<file path="config.mk">
export PLATFORM = ihp-sg13g2
export DESIGN_NAME = serial_link_perf_window_ctrl
export DESIGN_NICKNAME = d
export VERILOG_FILES = /design/src/rtl/serial_link_perf_pkg.sv /design/src/rtl/serial_link_sat_counter.sv /design/src/rtl/serial_link_perf_window_ctrl.sv
export SDC_FILE = /design/constraint.sdc
export NUM_CORES = 1
export LEC_CHECK = 0
export ABC_AREA = 0
export BUFFER_PORTS_ARGS = -buffer_cell sg13g2_buf_2
export CAP_MARGIN = 20
export CORE_AREA = 18 18 255 376
export DETAILED_ROUTE_END_ITERATION = 6
export DIE_AREA = 0 0 273 394
export GPL_TIMING_DRIVEN = 0
export SKIP_CTS_REPAIR_TIMING = 1
export SLEW_MARGIN = 10
export SYNTH_ARGS = -nofsm -noshare
export SYNTH_HDL_FRONTEND = slang
export SYNTH_SLANG_ARGS = --single-unit
</file>
<file path="constraint.sdc">
create_clock -name clk_i -period 2.8 [get_ports clk_i]
set_clock_uncertainty 0.15 [all_clocks]
set_input_delay 0.14 -clock clk_i [delete_from_list [all_inputs] [get_ports clk_i]]
set_output_delay 0.14 -clock clk_i [all_outputs]
set_load 0.03 [all_outputs]
</file>
<file path="src/rtl/serial_link_perf_pkg.sv">
// Shared types for the serial-link performance measurement window controller.
package serial_link_perf_pkg;

  typedef enum logic [1:0] {
    PerfIdle  = 2'd0,
    PerfArmed = 2'd1,
    PerfRun   = 2'd2,
    PerfDone  = 2'd3
  } perf_state_e;

  typedef enum logic {
    TrigImmediate  = 1'b0,
    TrigFirstEvent = 1'b1
  } trig_mode_e;

  function automatic int unsigned max_width(input int unsigned a, input int unsigned b);
    return (a > b) ? a : b;
  endfunction

endpackage

</file>
<file path="src/rtl/serial_link_sat_counter.sv">
// Saturating up-counter with a sticky overflow flag; holds at all-ones instead of wrapping.
module serial_link_sat_counter #(
  parameter int unsigned Width = 32
) (
  input  logic             clk_i,
  input  logic             rst_i,
  input  logic             clr_i,
  input  logic             en_i,
  output logic [Width-1:0] cnt_o,
  output logic             ovf_o
);

  logic [Width-1:0] cnt_d, cnt_q;
  logic             ovf_d, ovf_q;

  always_comb begin
    cnt_d = cnt_q;
    ovf_d = ovf_q;
    if (clr_i) begin
      cnt_d = '0;
      ovf_d = 1'b0;
    end else if (en_i) begin
      if (&cnt_q) begin
        ovf_d = 1'b1;
      end else begin
        cnt_d = cnt_q + Width'(1);
      end
    end
  end

  always_ff @(posedge clk_i) begin
    if (rst_i) begin
      cnt_q <= '0;
      ovf_q <= 1'b0;
    end else begin
      cnt_q <= cnt_d;
      ovf_q <= ovf_d;
    end
  end

  assign cnt_o = cnt_q;
  assign ovf_o = ovf_q;

endmodule

</file>
<file path="src/rtl/serial_link_perf_window_ctrl.sv">
// Measurement-window controller: arm, optional trigger, count cycles/events for a window, then freeze.
module serial_link_perf_window_ctrl
  import serial_link_perf_pkg::*;
#(
  parameter int unsigned CntWidth  = 32,
  parameter int unsigned WinWidth  = 32,
  parameter int unsigned NumEvents = 4
) (
  input  logic                          clk_i,
  input  logic                          rst_i,
  input  logic                          start_i,
  input  logic                          stop_i,
  input  logic                          clear_i,
  input  logic                          trig_mode_i,
  input  logic [WinWidth-1:0]           window_i,
  input  logic [NumEvents-1:0]          evt_i,
  output logic [1:0]                    state_o,
  output logic                          busy_o,
  output logic                          done_o,
  output logic [CntWidth-1:0]           cycles_o,
  output logic [NumEvents*CntWidth-1:0] evt_cnt_o,
  output logic [NumEvents:0]            overflow_o
);

  localparam int unsigned CmpWidth = max_width(CntWidth, WinWidth);

  perf_state_e         state_d, state_q;
  logic [WinWidth-1:0] window_d, window_q;
  trig_mode_e          mode_d, mode_q;
  logic                busy_d, busy_q;
  logic                done_d, done_q;

  logic                cnt_en_c;
  logic                cnt_clr_c;
  logic [CntWidth-1:0] cyc_inc_c;
  logic                win_hit_c;

  // Value the cycle counter takes if this cycle is counted; saturation keeps it pinned.
  assign cyc_inc_c = (&cycles_o) ? cycles_o : cycles_o + CntWidth'(1);
  assign win_hit_c = (window_q != '0) &&
                     (CmpWidth'(cyc_inc_c) == CmpWidth'(window_q));

  always_comb begin
    state_d   = state_q;
    window_d  = window_q;
    mode_d    = mode_q;
    cnt_en_c  = 1'b0;
    cnt_clr_c = 1'b0;
    if (clear_i) begin
      state_d   = PerfIdle;
      cnt_clr_c = 1'b1;
    end else begin
      unique case (state_q)
        PerfIdle, PerfDone: begin
          if (start_i) begin
            window_d  = window_i;
            mode_d    = trig_mode_e'(trig_mode_i);
            cnt_clr_c = (state_q == PerfDone);
            state_d   = (trig_mode_i == 1'b1) ? PerfArmed : PerfRun;
          end
        end
        PerfArmed: begin
          if (stop_i) begin
            state_d = PerfDone;
          end else if (|evt_i) begin
            cnt_en_c = 1'b1;
            state_d  = win_hit_c ? PerfDone : PerfRun;
          end
        end
        PerfRun: begin
          if (stop_i) begin
            state_d = PerfDone;
          end else begin
            cnt_en_c = 1'b1;
            if (win_hit_c) begin
              state_d = PerfDone;
            end
          end
        end
        default: state_d = PerfIdle;
      endcase
    end
    busy_d = (state_d == PerfArmed) || (state_d == PerfRun);
    done_d = (state_d == PerfDone);
  end

  always_ff @(posedge clk_i) begin
    if (rst_i) begin
      state_q  <= PerfIdle;
      window_q <= '0;
      mode_q   <= TrigImmediate;
      busy_q   <= 1'b0;
      done_q   <= 1'b0;
    end else begin
      state_q  <= state_d;
      window_q <= window_d;
      mode_q   <= mode_d;
      busy_q   <= busy_d;
      done_q   <= done_d;
    end
  end

  serial_link_sat_counter #(.Width(CntWidth)) u_cyc_cnt (
    .clk_i (clk_i),
    .rst_i (rst_i),
    .clr_i (cnt_clr_c),
    .en_i  (cnt_en_c),
    .cnt_o (cycles_o),
    .ovf_o (overflow_o[NumEvents])
  );

  for (genvar i = 0; i < NumEvents; i++) begin : g_evt_cnt
    serial_link_sat_counter #(.Width(CntWidth)) u_evt_cnt (
      .clk_i (clk_i),
      .rst_i (rst_i),
      .clr_i (cnt_clr_c),
      .en_i  (cnt_en_c & evt_i[i]),
      .cnt_o (evt_cnt_o[i*CntWidth +: CntWidth]),
      .ovf_o (overflow_o[i])
    );
  end

  assign state_o = state_q;
  assign busy_o  = busy_q;
  assign done_o  = done_q;

endmodule

</file>
<file path="ihp-sg13g2_excerpts/config.mk">
# From ihp-sg13g2/config.mk (excerpt)
# A value set with ?= is a default, which the design's own settings replace.
export DONT_USE_CELLS += \
sg13g2_lgcp_1 \
sg13g2_sighold \
sg13g2_slgcp_1 \
sg13g2_dfrbp_2
export CORE_MARGIN ?= 17.5
export PLACE_DENSITY ?= 0.65
export MIN_ROUTING_LAYER    ?= Metal2
export MAX_ROUTING_LAYER    ?= Metal5
</file>
<file path="ihp-sg13g2_excerpts/tech.lef">
# From ihp-sg13g2/lef/sg13g2_tech.lef (excerpt)
LAYER Metal2
  TYPE ROUTING ;
  DIRECTION VERTICAL ;
  PITCH 0.48 ;
  WIDTH 0.20 ;
END Metal2
LAYER Metal3
  TYPE ROUTING ;
  DIRECTION HORIZONTAL ;
  PITCH 0.42 ;
  WIDTH 0.20 ;
END Metal3
LAYER Metal4
  TYPE ROUTING ;
  DIRECTION VERTICAL ;
  PITCH 0.48 ;
  WIDTH 0.20 ;
END Metal4
LAYER Metal5
  TYPE ROUTING ;
  DIRECTION HORIZONTAL ;
  PITCH 0.42 ;
  WIDTH 0.20 ;
END Metal5
# From ihp-sg13g2/lef/sg13g2_stdcell.lef (excerpt)
SITE CoreSite
  CLASS CORE ;
  SIZE 0.48 BY 3.78 ;
END CoreSite
</file>
<file path="ihp-sg13g2_excerpts/setRC.tcl">
# From ihp-sg13g2/setRC.tcl (excerpt)
# kohm/um and pF/um, for estimates until the routed wires are extracted.
set_layer_rc -layer Metal2 -resistance 2.53519E-03 -capacitance 1.69121E-04
set_layer_rc -layer Metal3 -resistance 1.54329E-03 -capacitance 1.82832E-04
set_layer_rc -layer Metal4 -resistance 6.31424E-04 -capacitance 1.66454E-04
set_layer_rc -layer Metal5 -resistance 6.84051E-04 -capacitance 8.57431E-05
set_wire_rc -signal -resistance 2.07259E-03 -capacitance 1.73072E-04
set_wire_rc -clock -resistance 2.48603E-03 -capacitance 1.44812E-04
</file>
<file path="ihp-sg13g2_excerpts/cells.lib">
/* An excerpt, not the whole library; the values are those that the flow read. It holds, for a
   selection of cell families, the type with the most total area after synthesis of the first run.
   Some cells of the worst setup path after layout of the first run are included. Some of that
   path's arcs have their delay table, with only the index points near the path's slews and loads.
   Everything else is left out. */
/* ihp-sg13g2/lib/sg13g2_stdcell_typ_1p20V_25C.lib */
library (sg13g2_stdcell_typ_1p20V_25C) {
  delay_model : table_lookup;
  capacitive_load_unit (1,pf);
  leakage_power_unit : "1pW";
  time_unit : "1ns";
  voltage_unit : "1V";
  nom_temperature : 25;
  nom_voltage : 1.2;
  operating_conditions (sg13g2_stdcell_typ_1p20V_25C) {
    process : 1;
    temperature : 25;
    voltage : 1.2;
  }
  lu_table_template (TIMING_DELAY_7x7ds1) {
    variable_1 : input_net_transition;
    variable_2 : total_output_net_capacitance;
  }
  cell (sg13g2_and2_1) {
    area : 9.072;
    pin (X) {
      direction : "output";
      function : "(A*B)";
      max_capacitance : 0.3;
      timing () {
        related_pin : "B";
        timing_sense : positive_unate;
        timing_type : combinational;
        cell_rise (TIMING_DELAY_7x7ds1) {
          index_1 ("0.0966, 0.174, 0.3294");
          index_2 ("0.001, 0.0234, 0.039");
          values ( \
            "0.101782, 0.171414, 0.21506", \
            "0.12286, 0.19369, 0.237393", \
            "0.153264, 0.226618, 0.270243" \
          );
        }
      }
    }
    pin (A) {
      direction : "input";
      capacitance : 0.00254256;
      rise_capacitance : 0.00254437;
      fall_capacitance : 0.00254074;
    }
    pin (B) {
      direction : "input";
      capacitance : 0.00253612;
      rise_capacitance : 0.0025895;
      fall_capacitance : 0.00248274;
    }
  }
  cell (sg13g2_buf_2) {
    area : 9.072;
    pin (X) {
      direction : "output";
      function : "A";
      max_capacitance : 0.6;
      timing () {
        related_pin : "A";
        timing_sense : positive_unate;
        timing_type : combinational;
        cell_rise (TIMING_DELAY_7x7ds1) {
          index_1 ("0.0186, 0.0966, 0.174");
          index_2 ("0.001, 0.0468");
          values ( \
            "0.0560683, 0.126202", \
            "0.0935084, 0.164723", \
            "0.117733, 0.190429" \
          );
        }
      }
    }
    pin (A) {
      direction : "input";
      capacitance : 0.00261926;
      rise_capacitance : 0.002663;
      fall_capacitance : 0.00257552;
    }
  }
  cell (sg13g2_dfrbpq_1) {
    area : 48.9888;
    cell_leakage_power : 510.516;
    pin (Q) {
      direction : "output";
      function : "IQ";
      max_capacitance : 0.3;
      timing () {
        related_pin : "CLK";
        timing_sense : non_unate;
        timing_type : rising_edge;
        cell_rise (TIMING_DELAY_7x7ds1) {
          index_1 ("0.0186, 0.0966");
          index_2 ("0.0234, 0.039");
          values ( \
            "0.221556, 0.264872", \
            "0.259702, 0.303134" \
          );
        }
      }
    }
    pin (CLK) {
      direction : "input";
      capacitance : 0.00276968;
      rise_capacitance : 0.00296935;
      fall_capacitance : 0.00253673;
    }
    pin (D) {
      direction : "input";
      capacitance : 0.00141962;
      rise_capacitance : 0.00140953;
      fall_capacitance : 0.00142972;
    }
    pin (RESET_B) {
      direction : "input";
      capacitance : 0.00508666;
      rise_capacitance : 0.00509659;
      fall_capacitance : 0.00507838;
    }
    ff (IQ,IQN) {
      clear : "RESET_B'";
      clocked_on : "CLK";
      next_state : "D";
    }
  }
  cell (sg13g2_nand3b_1) {
    area : 12.7008;
    pin (Y) {
      direction : "output";
      function : "!(!A_N*B*C)";
      max_capacitance : 0.3;
      timing () {
        related_pin : "B";
        timing_sense : negative_unate;
        timing_type : combinational;
        cell_fall (TIMING_DELAY_7x7ds1) {
          index_1 ("0.0966, 0.174");
          index_2 ("0.001, 0.0234");
          values ( \
            "0.0810279, 0.225939", \
            "0.0980159, 0.25704" \
          );
        }
      }
    }
    pin (A_N) {
      direction : "input";
      capacitance : 0.00222256;
      rise_capacitance : 0.00225252;
      fall_capacitance : 0.00219259;
    }
    pin (B) {
      direction : "input";
      capacitance : 0.00297309;
      rise_capacitance : 0.00307879;
      fall_capacitance : 0.00286738;
    }
    pin (C) {
      direction : "input";
      capacitance : 0.00298984;
      rise_capacitance : 0.00311115;
      fall_capacitance : 0.00286853;
    }
  }
  cell (sg13g2_nor2_1) {
    area : 7.2576;
    cell_leakage_power : 82.9235;
    pin (Y) {
      direction : "output";
      function : "!(A+B)";
      max_capacitance : 0.3;
    }
    pin (A) {
      direction : "input";
      capacitance : 0.00304068;
      rise_capacitance : 0.00301218;
      fall_capacitance : 0.00306918;
    }
    pin (B) {
      direction : "input";
      capacitance : 0.00291906;
      rise_capacitance : 0.00299277;
      fall_capacitance : 0.00284534;
    }
  }
  cell (sg13g2_or4_1) {
    area : 14.5152;
    pin (X) {
      direction : "output";
      function : "(A+B+C+D)";
      max_capacitance : 0.3;
      timing () {
        related_pin : "C";
        timing_sense : positive_unate;
        timing_type : combinational;
        cell_fall (TIMING_DELAY_7x7ds1) {
          index_1 ("0.0186, 0.0966, 0.174, 0.3294");
          index_2 ("0.001, 0.0234, 0.039");
          values ( \
            "0.166238, 0.252877, 0.294672", \
            "0.191865, 0.279143, 0.320768", \
            "0.213231, 0.301363, 0.343039", \
            "0.247228, 0.338341, 0.380683" \
          );
        }
      }
    }
    pin (A) {
      direction : "input";
      capacitance : 0.00258785;
      rise_capacitance : 0.00260102;
      fall_capacitance : 0.00257468;
    }
    pin (B) {
      direction : "input";
      capacitance : 0.00249715;
      rise_capacitance : 0.00253225;
      fall_capacitance : 0.00246206;
    }
    pin (C) {
      direction : "input";
      capacitance : 0.00246439;
      rise_capacitance : 0.00251537;
      fall_capacitance : 0.00241342;
    }
    pin (D) {
      direction : "input";
      capacitance : 0.00238229;
      rise_capacitance : 0.00248657;
      fall_capacitance : 0.00227801;
    }
  }
  cell (sg13g2_xnor2_1) {
    area : 14.5152;
    cell_leakage_power : 194.767;
    pin (Y) {
      direction : "output";
      function : "!(A^B)";
      max_capacitance : 0.3;
    }
    pin (A) {
      direction : "input";
      capacitance : 0.00562179;
      rise_capacitance : 0.00565498;
      fall_capacitance : 0.0055886;
    }
    pin (B) {
      direction : "input";
      capacitance : 0.00508831;
      rise_capacitance : 0.00510961;
      fall_capacitance : 0.00506701;
    }
  }
}
</file>
# Word level (Yosys, flattened, before mapping)
# Index checks and enable logic that the tools add are counted.
# classes
eq_ne,7
muxes,18
reduce_logical,22
add_sub_neg,5
bitwise_logic,9
# ops
op,n
AND reduction 33 bit,5
"adder 32 x 1 -> 32 bit, second input constant",5
AND reduction 32 bit,5
== test 32 bit,1
two-way mux 32 bit,1
nonzero test 32 bit,1
two-way mux 2 bit,7
"== test 2 bit, second input constant",4
two-way mux 1 bit,8
AND reduction 2 bit,4
case mux 2 bit (3 select lines),1
NOT 1 bit,5
AND 1 bit,4
"== test 2 x 1 -> 1 bit, second input constant",2
OR reduction 2 bit,2
OR reduction 4 bit,1
AND reduction 3 bit,1
logical NOT 2 bit,1
case mux 1 bit (2 select lines),1
logical AND 1 bit,1
logical OR 1 bit,1
# totals
inputBits,42
reg_bits,201
out_inout_bits,169
word_cells,75

# Logic depth before layout (Yosys ltp)
# Gate-level depths: netlist of the first run.
# depth
depth_word,11
ltp_mapped,13
depth_no_buf,9

# Cells and area by module
# Synthesis of the first run repeated with hierarchy kept, for this count alone.
# hier_totals
hier_cells,1500
area_unflattened_um2,23233.2
# by_module_without_submodules
module,seq_area_each_um2,cells_each,n_inst,area_each_um2
serial_link_sat_counter,1616.6,203,5,3423.8
serial_link_perf_window_ctrl,1763.6,485,1,6114.3

# Worst setup path before layout of the first run
# Ideal clock, no wire load.
# synth_path
path_kind,reg-to-reg
from,"register u_cyc_cnt.cnt_q[1], in the netlist u_cyc_cnt.cnt_o[1]"
to,"register busy_q, in the netlist busy_o"
t_required_ns,2.530
setup_ns,0.120
arrival_ns,1.906
synth_period_minus_slack_ns,2.176
path_stages_with_launch,14
path_buffers,4
slack_ns,0.624
path_cell_list,dfrbpq_1 > buf_8 > nand4_1 > buf_4 > or4_1 > buf_4 > nor4_2 > buf_4 > mux2_1 > xnor2_1 > nand4_1 > or4_1 > nor3_1 > nand3b_1
# synth_between
elab_chain_len,11
word_cells_on_any_way,15
cone_classes,add/sub (1); eq/ne (3); mux (8); reduce/logical (3)
# synth_rtl
element,line,text
"start, declared",serial_link_sat_counter.sv:13,"logic [Width-1:0] cnt_d, cnt_q;"
"start signal, assigned",serial_link_sat_counter.sv:36,cnt_q <= cnt_d;
adder 32 x 1 -> 32 bit / AND reduction 32 bit (equally long branches),serial_link_perf_window_ctrl.sv:39,assign cyc_inc_c = (&cycles_o) ? cycles_o : cycles_o + CntWidth'(1);
two-way mux 32 bit *,--,
== test 32 bit *,serial_link_perf_window_ctrl.sv:41,(CmpWidth'(cyc_inc_c) == CmpWidth'(window_q));
logical AND 1 bit *,serial_link_perf_window_ctrl.sv:40,assign win_hit_c = (window_q != '0) &&
two-way mux 1 bit,serial_link_perf_window_ctrl.sv:67,state_d = win_hit_c ? PerfDone : PerfRun;
two-way mux 2 bit,serial_link_perf_window_ctrl.sv:65,end else if (|evt_i) begin
two-way mux 2 bit,serial_link_perf_window_ctrl.sv:63,if (stop_i) begin
case mux 2 bit (3 select lines) *,serial_link_perf_window_ctrl.sv:53,unique case (state_q)
two-way mux 2 bit *,serial_link_perf_window_ctrl.sv:49,if (clear_i) begin
== test 2 x 1 -> 1 bit / == test 2 bit (equally long branches),serial_link_perf_window_ctrl.sv:83,busy_d = (state_d == PerfArmed) || (state_d == PerfRun);
logical OR 1 bit *,serial_link_perf_window_ctrl.sv:83,
"end signal, assigned",serial_link_perf_window_ctrl.sv:98,busy_q <= busy_d;
"end, declared",serial_link_perf_window_ctrl.sv:30,"logic busy_d, busy_q;"
# Every way passes the cells marked *; elsewhere a longest branch is shown, timed or not.
# A chain may end at the register's enable or synchronous reset.

# Worst setup path in the final report of the first run
# layout_path
from,"register u_cyc_cnt.cnt_q[23], in the netlist u_cyc_cnt.cnt_o[23]"
to,"register busy_q, in the netlist busy_o"
# The elaborated chain is that of the path after synthesis.

# The excerpt's cells in the synthesized netlist of the first run
# synth_cell_usage
cell_type,n,area_um2
dfrbpq_1,201,9846.7
nor2_1,188,1364.4
xnor2_1,81,1175.7
and2_1,27,244.9
buf_2,15,136.1
or4_1,9,130.6
nand3b_1,2,25.4
other types (28),803,7892.1
all cells,1326,20816.1

# Slew, load and delay along the final worst setup path of the first run
# With extracted wires. A load is pins plus wire; the timer also models wire resistance, so a delay can differ from the table's value at that load.
# layout_path_start
path_kind,reg-to-reg
launch_clock_arrival_ns,0.2564
# layout_path_arcs
cell_type,arc,edge_in_out,wire_delay_in_ns,input_slew_ns,load_pF,arc_delay_ns,out_arrival_ns
dfrbpq_1,CLK->Q,rise->rise,0.0000,0.0269,0.0276,0.2370,0.4933
buf_1,A->X,rise->rise,0.0002,0.1179,0.0432,0.2103,0.7038
nand4_1,B->Y,rise->fall,0.0005,0.1812,0.0163,0.2512,0.9555
or4_1,B->X,fall->fall,0.0003,0.2176,0.0227,0.3215,1.2774
nor3_1,C->Y,fall->rise,0.0006,0.1084,0.0065,0.1336,1.4116
buf_2,A->X,rise->rise,0.0000,0.1268,0.0301,0.1479,1.5595
buf_1,A->X,rise->rise,0.0007,0.0728,0.0553,0.2275,1.7877
and2_1,B->X,rise->rise,0.0005,0.2296,0.0085,0.1578,1.9460
a21o_1,B1->X,rise->rise,0.0001,0.0505,0.0050,0.0789,2.0250
nand4_1,A->Y,rise->fall,0.0000,0.0375,0.0067,0.1092,2.1342
or4_1,C->X,fall->fall,0.0001,0.1244,0.0181,0.2660,2.4002
o21ai_1,A1->Y,fall->rise,0.0005,0.0930,0.0048,0.1216,2.5223
nand3b_1,B->Y,rise->fall,0.0000,0.1043,0.0084,0.1313,2.6536
# layout_capture
arrival_ns,2.6537
t_required_ns,2.7644
slack_ns,0.1107

==> results of run 1 <==
## routing by layer
metal / vias to the layer above / wire length, um / track usage (%) / part of all wire [%]
Metal1: 5535 / - / - / -
Metal2: 4825 / 28800 / 16.6 / 49
Metal3: 350 / 25600 / 10.9 / 44
Metal4: 7 / 3860 / 0.917 / 6.6
Metal5: - / 27 / 0 / 0.046
## area by class of cell
class | instances | area [sq um] | area share (%)
buffer | 97 | 835 | 3.13
clock inverter | 1 | 5.44 | 0.0204
clock buffer | 34 | 1540 | 5.78
sequential | 201 | 9850 | 36.9
tie | 201 | 1460 | 5.46
inverter | 50 | 272 | 1.02
timing repair buffer | 301 | 2870 | 10.8
multi-input combinational | 977 | 9870 | 37.0
## kinds of logic (layout without fill, tap and decap cells)
kind of cell | after synthesis | after routing | share of synthesized area, %
simple gates | 653 | 653 | 28.0
flops | 201 | 201 | 47.3
compound gates | 162 | 162 | 7.81
xor+xnor | 154 | 154 | 10.7
buf+inv | 147 | 483 | 5.32
mux | 8 | 8 | 0.793
other cells | 1 | 201 | 0.0349
## flip-flops by register name, summed over array words and instances (netlist names)
| name | count |
|---|---|
| g_evt_cnt.u_evt_cnt.cnt_o | 128 |
| u_cyc_cnt.cnt_o | 32 |
| window_q | 32 |
| g_evt_cnt.u_evt_cnt.ovf_o | 4 |
| state_o | 2 |
| busy_o | 1 |
| done_o | 1 |
| u_cyc_cnt.ovf_o | 1 |
## critical path, cell delays in order (launching register included)
cell	delay (ns)
dfrbpq_1	0.24
buf_1	0.21
nand4_1	0.25
or4_1	0.32
nor3_1	0.13
buf_2	0.15
buf_1	0.23
and2_1	0.16
a21o_1	0.08
nand4_1	0.11
or4_1	0.27
o21ai_1	0.12
nand3b_1	0.13
## worst paths after layout
path	slack [ns]	end	from	depth (start not counted)
hold reg to reg	0.13	g_evt_cnt[1].u_evt_cnt.ovf_o	g_evt_cnt[1].u_evt_cnt.ovf_o	2
setup / recovery	0.11	busy_o	u_cyc_cnt.cnt_o[23]	12
setup reg to reg	0.11	busy_o	u_cyc_cnt.cnt_o[23]	12
hold / removal	0.04	g_evt_cnt[2].u_evt_cnt.cnt_o[0]	evt_i[2]	5
## power groups by stage
| stage | combinational [mW] | sequential (mW) | clock, mW |
|---|---|---|---|
| final | 0.274 | 3.94 | 2.69 |
| after floorplan | 0.137 | 3.97 | 0 |
| after global placement | 0.223 | 3.97 | 0 |
| after CTS | 0.243 | 3.94 | 2.75 |
| after detailed placement | 0.242 | 3.98 | 0 |
| after global routing | 0.310 | 3.94 | 2.86 |
## cell usage after synthesis
cell type	number
dfrbpq_1	201
nor2_1	188
nand2_1	147
xnor2_1	81
a21oi_1	77
xor2_1	73
buf_1	69
nand3_1	68
inv_1	50
nand4_1	47
o21ai_1	44
nor3_1	39
and2_1	27
and4_1	27
nor4_1	21
nor2b_1	20
and3_1	18
a221oi_1	17
buf_2	15
nand2b_1	15
a22oi_1	14
buf_4	12
a21o_1	9
or4_1	9
or2_1	8
mux2_1	7
or3_1	6
nor4_2	5
nor3_2	4
nand3b_1	2
nor2b_2	2
a21oi_2	1
buf_8	1
mux4_1	1
tiehi	1
## metrics by stage
| step | cell area, sq um | setup TNS (ns) | setup slack, ns | hold slack, ns | utilization [%] |
|---|---|---|---|---|---|
| 2_1_floorplan | 22300 | 0 | 0.624 | 0.0943 | - |
| 3_3_place_gp | 24200 | 0 | 0.330 | 0.124 | 28.7 |
| 3_5_place_dp | 24600 | 0 | 0.00928 | 0.128 | 29.2 |
| 4_1_cts | 26100 | -0.0153 | -0.0153 | -0.149 | 31.1 |
| 5_1_grt | 26700 | -0.00672 | -0.00672 | 0.0131 | 31.8 |
| 6_report | 26700 | 0 | 0.111 | 0.0446 | 31.8 |
==> impl_metrics.yaml, run 1 <==
global_route:
  grt_pass1_vias: 10700
  antenna_found_initial: 0
  grt_max_degree: 9
  grt_pass1_wl_mm: 84.1
  grt.overflow.total: 0
  grtUsageTotal_pct: 6.96
place:
  post-place-cells: 1791
  portBuffers: 209
  post-dp-hpwl_mm: 47.5
  place.gp.congestion: 0.544
flow_run:
  drv_cap: 0
power:
  p_switching_mw: 1.11
  intPower_mw: 5.79
  total_power_mw: 6.91
  ir_drop_mv: 7.84
  combPwrFrac_pct: 4.0
  clkPwrFrac_pct: 39.0
  swShare_pct: 16.1
  p_leak_nw: 3690
  power.density_mw_per_mm2: 259
  power_frac_seq_pct: 57.1
cts:
  cts-buffers-inserted: 31
  clockBufferDepth: 3
  root_buffer: "buf_16"
  cts_sinks: 201
  clk_pin_slew_ns: 0.03
  clk_latency_ns: 0.26
  cts_htree_levels: 2
  cts_tree: "built"
synth:
  yosys_warnings: 1
  yosysSeqAreaShare_pct: 47.3
  synth_area_leaders: "dfrbpq_1, nor2_1, xnor2_1"
  ys_types: 35
  syn_avg_cell_area_sq_um: 15.7
  ys_ff_latch: 201
  yosysTopAreaCell: "dfrbpq_1"
  synthCells: 1326
  synthesis.area_sq_mm: 0.0208
  synth_top_area_share_pct: 47.3
layout:
  layout_commonest_cell: "buf_2"
  fillCellCount: 5615
  final_layout_size_suffix_gt1_share_pct: 15.7
  nets: 1902
  antennaDiodeCount: 0
  syn_to_final_growth_pct: 28.3
  final_cell_mix: "buf_2, dfrbpq_1, tiehi"
  stdcell_count: 1862
route:
  drc: 0
  viasPerCell: 5.76
  drt_iter0_drc: 703
  antenna_left: 0
  wl_per_cell_um: 31.3
  wirelength_mm: 58.4
  vias: 10700
  dr.pass1.iters: 4
die:
  core.rowCount: 94
  chipHeight_um: 394
  start_util_pct: 24.8
  die-area_sq_mm: 0.108
  num_io_pins: 211
  coreArea_sq_mm: 0.0841
  n_tap_cell: 0
  die_w_um: 273
sta:
  tightest_slew_ns: 0.455
  fmax_ghz: 0.372
  hold_viol_final: 0
  setup_viol: 0
  slew_headroom_pct: 81.8
  maxSlewViolCount: 0
  period_share_pct: 96.0
  drv_fanout: 0
  finalCriticalPeriod_ns: 2.69
worst_setup_path:
  crit_fanout: 8
  crit_path_start_kind: "register"
  crit_type: "register to register"
  arrival_ns: 2.65
  required_ns: 2.76
  critPathCaptureType: "register"
run_status:
  run_status: "finished clean"
hold_path:
  holdCritPathClass: "primary input to register"
(Power assumes the default switching activity.)
==> run 2, diff against run 1 <==
--- a/config.mk
+++ b/config.mk
@@ -8,10 +8,13 @@
 export ABC_AREA = 0
 export BUFFER_PORTS_ARGS = -buffer_cell sg13g2_buf_2
 export CAP_MARGIN = 20
+export CELL_PAD_IN_SITES_DETAIL_PLACEMENT = 1
+export CELL_PAD_IN_SITES_GLOBAL_PLACEMENT = 2
 export CORE_AREA = 18 18 255 376
 export DETAILED_ROUTE_END_ITERATION = 6
 export DIE_AREA = 0 0 273 394
 export GPL_TIMING_DRIVEN = 0
+export PLACE_DENSITY_LB_ADDON = 0.1
 export SKIP_CTS_REPAIR_TIMING = 1
 export SLEW_MARGIN = 10
 export SYNTH_ARGS = -nofsm -noshare
==> impl_metrics.yaml, run 2 (synthesis results as in run 1) <==
cts:
  clk_latency_ns: 0.26
  cts_tree: "built"
  cts_sinks: 201
  clockBufferDepth: 3
  clk_pin_slew_ns: 0.03
  cts-buffers-inserted: 31
  root_buffer: "buf_16"
  cts_htree_levels: 2
layout:
  antennaDiodeCount: 0
  final_area_sq_mm: 0.0268
  final_layout_size_suffix_gt1_share_pct: 16.3
  final_cell_mix: "buf_2, tiehi, dfrbpq_1"
  syn_to_final_growth_pct: 28.7
  seqCellArea_sq_mm: 0.00985
  largest_register_ff_count: 128
  fillCellCount: 6151
  nets: 1905
  multi_input_area_sq_mm: 0.00990
  layout_commonest_cell: "buf_2"
route:
  dr.pass1.iters: 4
  wl_metal3_mm: 27.5
  wl_metal2_mm: 33.9
  vias: 10600
  drt_iter0_drc: 523
  metal4_length_mm: 3.01
  antenna_left: 0
  viasPerCell: 5.67
  wirelength_mm: 64.4
  wl_per_cell_um: 34.6
  drc: 0
power:
  combPwrFrac_pct: 4.0
  power.density_mw_per_mm2: 259
  swShare_pct: 16.5
  clkPwrFrac_pct: 39.2
  power_frac_seq_pct: 56.8
  p_leak_nw: 3540
  ir_drop_mv: 4.15
  p_switching_mw: 1.15
  intPower_mw: 5.79
die:
  die_w_um: 273
  coreArea_sq_mm: 0.0841
  die-area_sq_mm: 0.108
  core.rowCount: 94
  num_io_pins: 211
  n_tap_cell: 0
  chipHeight_um: 394
  start_util_pct: 24.8
global_route:
  busiest_layer: "Metal2"
  grt_max_degree: 9
  grtUsagemetal4_pct: 0.529
  grt_pass1_vias: 11300
  antenna_found_initial: 0
  grtUsageTotal_pct: 7.76
  metal2_usage_pct: 19.2
  grt_util_metal3_pct: 12.0
  grt_pass1_wl_mm: 92.5
  grt.overflow.total: 0
place:
  pre_cts_ws_ns: -0.109
  place.gp.congestion: 0.526
  post-dp-hpwl_mm: 52.8
  portBuffers: 209
  placed_area_sq_mm: 0.0246
worst_setup_path:
  required_ns: 2.76
  crit_path_start_kind: "register"
  reg2reg_slack_ns: 0.16
  slowest_stage: "or4_1"
  crit_top_cell: "buf_4"
  crit_type: "register to register"
  path_cells: "buf_8 > nand4_1 > buf_4 > buf_2 > or4_1 > buf_4 > buf_4 > buf_4 > nor3_2 > xnor2_1 > mux2_1 > nor2_1 > nand4_1 > o21ai_1 > nand3b_1"
  reg2reg_depth: 15
  reg2reg_from: "u_cyc_cnt.cnt_o[1]"
  crit_fanout: 8
  crit_path_max_incr_delay_ns: 0.22
  critPathCaptureType: "register"
  arrival_ns: 2.60
  r2r_end: "busy_o"
sta:
  period_share_pct: 94.2
  setup_viol: 0
  tightest_slew_ns: 0.430
  finalCriticalPeriod_ns: 2.64
  maxSlewViolCount: 0
  slew_headroom_pct: 82.9
  hold_viol_final: 0
  fmax_ghz: 0.379
  worst_slack_ns: 0.163
  rsz0062_at_grt: "true"
  drv_fanout: 0
run_status:
  run_status: "finished clean"
hold_path:
  min_to: "state_o[0]"
  holdCritPathClass: "primary input to register"
  hp-start: "clear_i"
  whs_path_depth: 3
flow_run:
  drv_cap: 0
## run 2: critical path, delay by kind of cell, from the launching register on
kind                   cells  cell delay, ns
AO/OA/AOI/OAI              1            0.14
XOR/XNOR                   1            0.15
buffers and inverters      6            0.66
flip-flops                 1            0.20
multiplexers               1            0.22
AND/OR/NAND/NOR            6            0.97
## run 2: power groups by stage
stage	clock network, mW	logic (mW)	registers (mW)
5_1_grt	2.91	0.318	3.95
3_3_place_gp	0	0.232	3.98
2_1_floorplan	0	0.137	3.97
4_1_cts	2.79	0.251	3.94
6_report	2.72	0.279	3.94
3_5_place_dp	0	0.250	3.98
## run 2: how the worst max path moves through the flow
stage,startpoint,end,slack (ns),cells past startpoint
6_report,u_cyc_cnt.cnt_o[1],busy_o,0.16,15
3_5_place_dp,u_cyc_cnt.cnt_o[2],done_o,-0.11,14
2_1_floorplan,u_cyc_cnt.cnt_o[1],busy_o,0.62,13
3_3_place_gp,u_cyc_cnt.cnt_o[2],done_o,0.25,12
5_1_grt,u_cyc_cnt.cnt_o[1],done_o,-0.03,15
4_1_cts,u_cyc_cnt.cnt_o[6],done_o,-0.13,15
## run 2: stage by stage
stage               utilization (%)  hold slack, ns  TNS [ns]  power, mW  instances
floorplan                         -          0.0943         0       4.11       1526
global placement               28.7           0.126         0       4.21       1735
detailed placement             29.2           0.129    -0.552       4.23       1791
CTS                            31.1          -0.159    -0.831       6.99       1826
global route                   31.9         0.00457   -0.0588       7.17       1865
finish                         31.9          0.0382         0       6.94       1865
## run 2: cell type report
class / instances / area share [%]
plain buffers: 97 / 3.14
repair buffers: 304 / 10.9
flip-flops and latches: 201 / 36.8
tie cells: 201 / 5.45
clock buffers: 34 / 5.76
inverters: 50 / 1.02
multi-input cells: 977 / 36.9
clock inverters: 1 / 0.0203
## run 2: routing by layer
metal,vias to the layer above,part of all wire [%]
Metal1,5544,-
Metal2,4862,53
Metal3,167,43
Metal4,2,4.7
Metal5,-,0.0016
==> run 3, diff against run 2 <==
--- a/config.mk
+++ b/config.mk
@@ -15,6 +15,7 @@
 export DIE_AREA = 0 0 273 394
 export GPL_TIMING_DRIVEN = 0
 export PLACE_DENSITY_LB_ADDON = 0.1
+export REMOVE_ABC_BUFFERS = 1
 export SKIP_CTS_REPAIR_TIMING = 1
 export SLEW_MARGIN = 10
 export SYNTH_ARGS = -nofsm -noshare
==> impl_metrics.yaml, run 3 (synthesis results as in run 1) <==
sta:
  tightest_slew_ns: 0.473
  fmax_ghz: 0.372
  finalCriticalPeriod_ns: 2.69
  hold_viol_final: 0
  period_share_pct: 96.1
  slew_headroom_pct: 81.1
  setup_viol: 0
  drv_fanout: 0
  maxSlewViolCount: 0
worst_setup_path:
  arrival_ns: 2.67
  crit_top_cell: "buf_1"
  crit_fanout: 8
  required_ns: 2.78
  reg2reg_slack_ns: 0.11
  r2r_end: "busy_o"
  crit_type: "register to register"
  crit_path_start_kind: "register"
  reg2reg_from: "u_cyc_cnt.cnt_o[13]"
  crit_family: "simple AND/OR/NAND/NOR gates"
  path_cells: "buf_1 > buf_1 > and4_2 > nand2_2 > nor4_2 > buf_8 > mux2_1 > xnor2_1 > nand4_1 > or4_1 > o21ai_1 > nand3b_1"
  slowest_stage: "and4_2"
  reg2reg_depth: 12
  crit_buf_inv: 3
  critPathCaptureType: "register"
  crit_path_max_incr_delay_ns: 0.30
  cp-startpoint: "u_cyc_cnt.cnt_o[13]"
power:
  power.density_mw_per_mm2: 264
  ir_drop_mv: 5.19
  p_leak_nw: 3560
  total_power_mw: 6.95
cts:
  cts_tree: "built"
  cts-buffers-inserted: 31
  clk_pin_slew_ns: 0.03
  clk_latency_ns: 0.26
  root_buffer: "buf_16"
  clockBufferDepth: 3
  cts_sinks: 201
  cts_htree_levels: 2
route:
  viasPerCell: 5.67
  drc: 0
  wl_per_cell_um: 33.7
  wirelength_mm: 61.0
  antenna_left: 0
  vias: 10300
  dr.pass1.iters: 4
  drt_iter0_drc: 530
flow_run:
  drv_cap: 0
layout:
  largest_register_ff_count: 128
  nets: 1852
  syn_to_final_growth_pct: 26.6
  antennaDiodeCount: 0
  final_layout_size_suffix_gt1_share_pct: 15.8
  final_cell_mix: "buf_2, tiehi, dfrbpq_1"
  layout_commonest_cell: "buf_2"
  final_util_pct: 31.3
  fillCellCount: 6158
  final_area_sq_mm: 0.0264
die:
  chipHeight_um: 394
  coreArea_sq_mm: 0.0841
  num_io_pins: 211
  start_util_pct: 24.8
  die_w_um: 273
  die-area_sq_mm: 0.108
  n_tap_cell: 0
  core.rowCount: 94
hold_path:
  whs_path_depth: 4
  min_to: "g_evt_cnt[0].u_evt_cnt.cnt_o[30]"
  hp-start: "evt_i[0]"
  holdCritPathClass: "primary input to register"
place:
  post-dp-hpwl_mm: 49.2
  placed_area_sq_mm: 0.0240
  place.gp.congestion: 0.535
  portBuffers: 210
global_route:
  grtUsageTotal_pct: 7.28
  grt_pass1_vias: 10700
  grt.overflow.total: 0
  grt_pass1_wl_mm: 87.8
  grt_max_degree: 9
  antenna_found_initial: 0
run_status:
  run_status: "finished clean"
[run 3: cell count changes in the layout (fill, tap and decap cells not counted), sizes merged]
cell / before / now
dlygate4sd3: 32 / 34
buf: 403 / 348
[run 3: how the worst max path moves through the flow]
stage / to / slack, ns / depth (start not counted)
floorplan: u_cyc_cnt.cnt_o[19] / -0.22 / 4
global placement: g_evt_cnt[1].u_evt_cnt.cnt_o[30] / -3.27 / 4
detailed placement: busy_o / -0.64 / 13
CTS: busy_o / -0.65 / 13
global route: busy_o / -0.03 / 11
finish: busy_o / 0.11 / 12
[run 3: per-stage QoR]
stage	hold slack (ns)	setup slack, ns	cells	setup TNS (ns)
after floorplan	0.0427	-0.223	1429	-11.78
after global placement	0.126	-3.27	1639	-476.67
after detailed placement	0.134	-0.643	1724	-10.49
after CTS	-0.162	-0.649	1759	-10.62
after global routing	0.0110	-0.0326	1812	-0.0801
final	0.0465	0.109	1812	0
[run 3: routing by layer]
metal / vias up / GRT usage (%) / wire [um]
Metal1: 5439 / - / -
Metal2: 4732 / 18.6 / 34200
Metal3: 106 / 11.0 / 25800
Metal4: 0 / 0.157 / 959
Metal5: - / 0 / 0
[run 3: final cells by class]
cell class | count | area [sq um] | area share (%)
sequential | 201 | 9860 | 37.4
tie | 201 | 1460 | 5.53
timing repair buffer | 348 | 3320 | 12.6
clock inverter | 1 | 5.44 | 0.0206
inverter | 50 | 274 | 1.04
clock buffer | 34 | 1540 | 5.85
multi-input combinational | 977 | 9900 | 37.6
[run 3: power breakdown]
part	switching, mW	internal, mW
sequential	0.0191	3.92
combinational	0.172	0.105
clock	0.958	1.77
total	1.15	5.79
[run 3: worst register-to-register path: cells and delay by family, from the launching register on]
kind / cells / stage delay, ns
compound gates: 1 / 0.11
xor+xnor: 1 / 0.18
mux: 1 / 0.17
simple gates: 6 / 1.23
buf+inv: 3 / 0.56
flops: 1 / 0.17
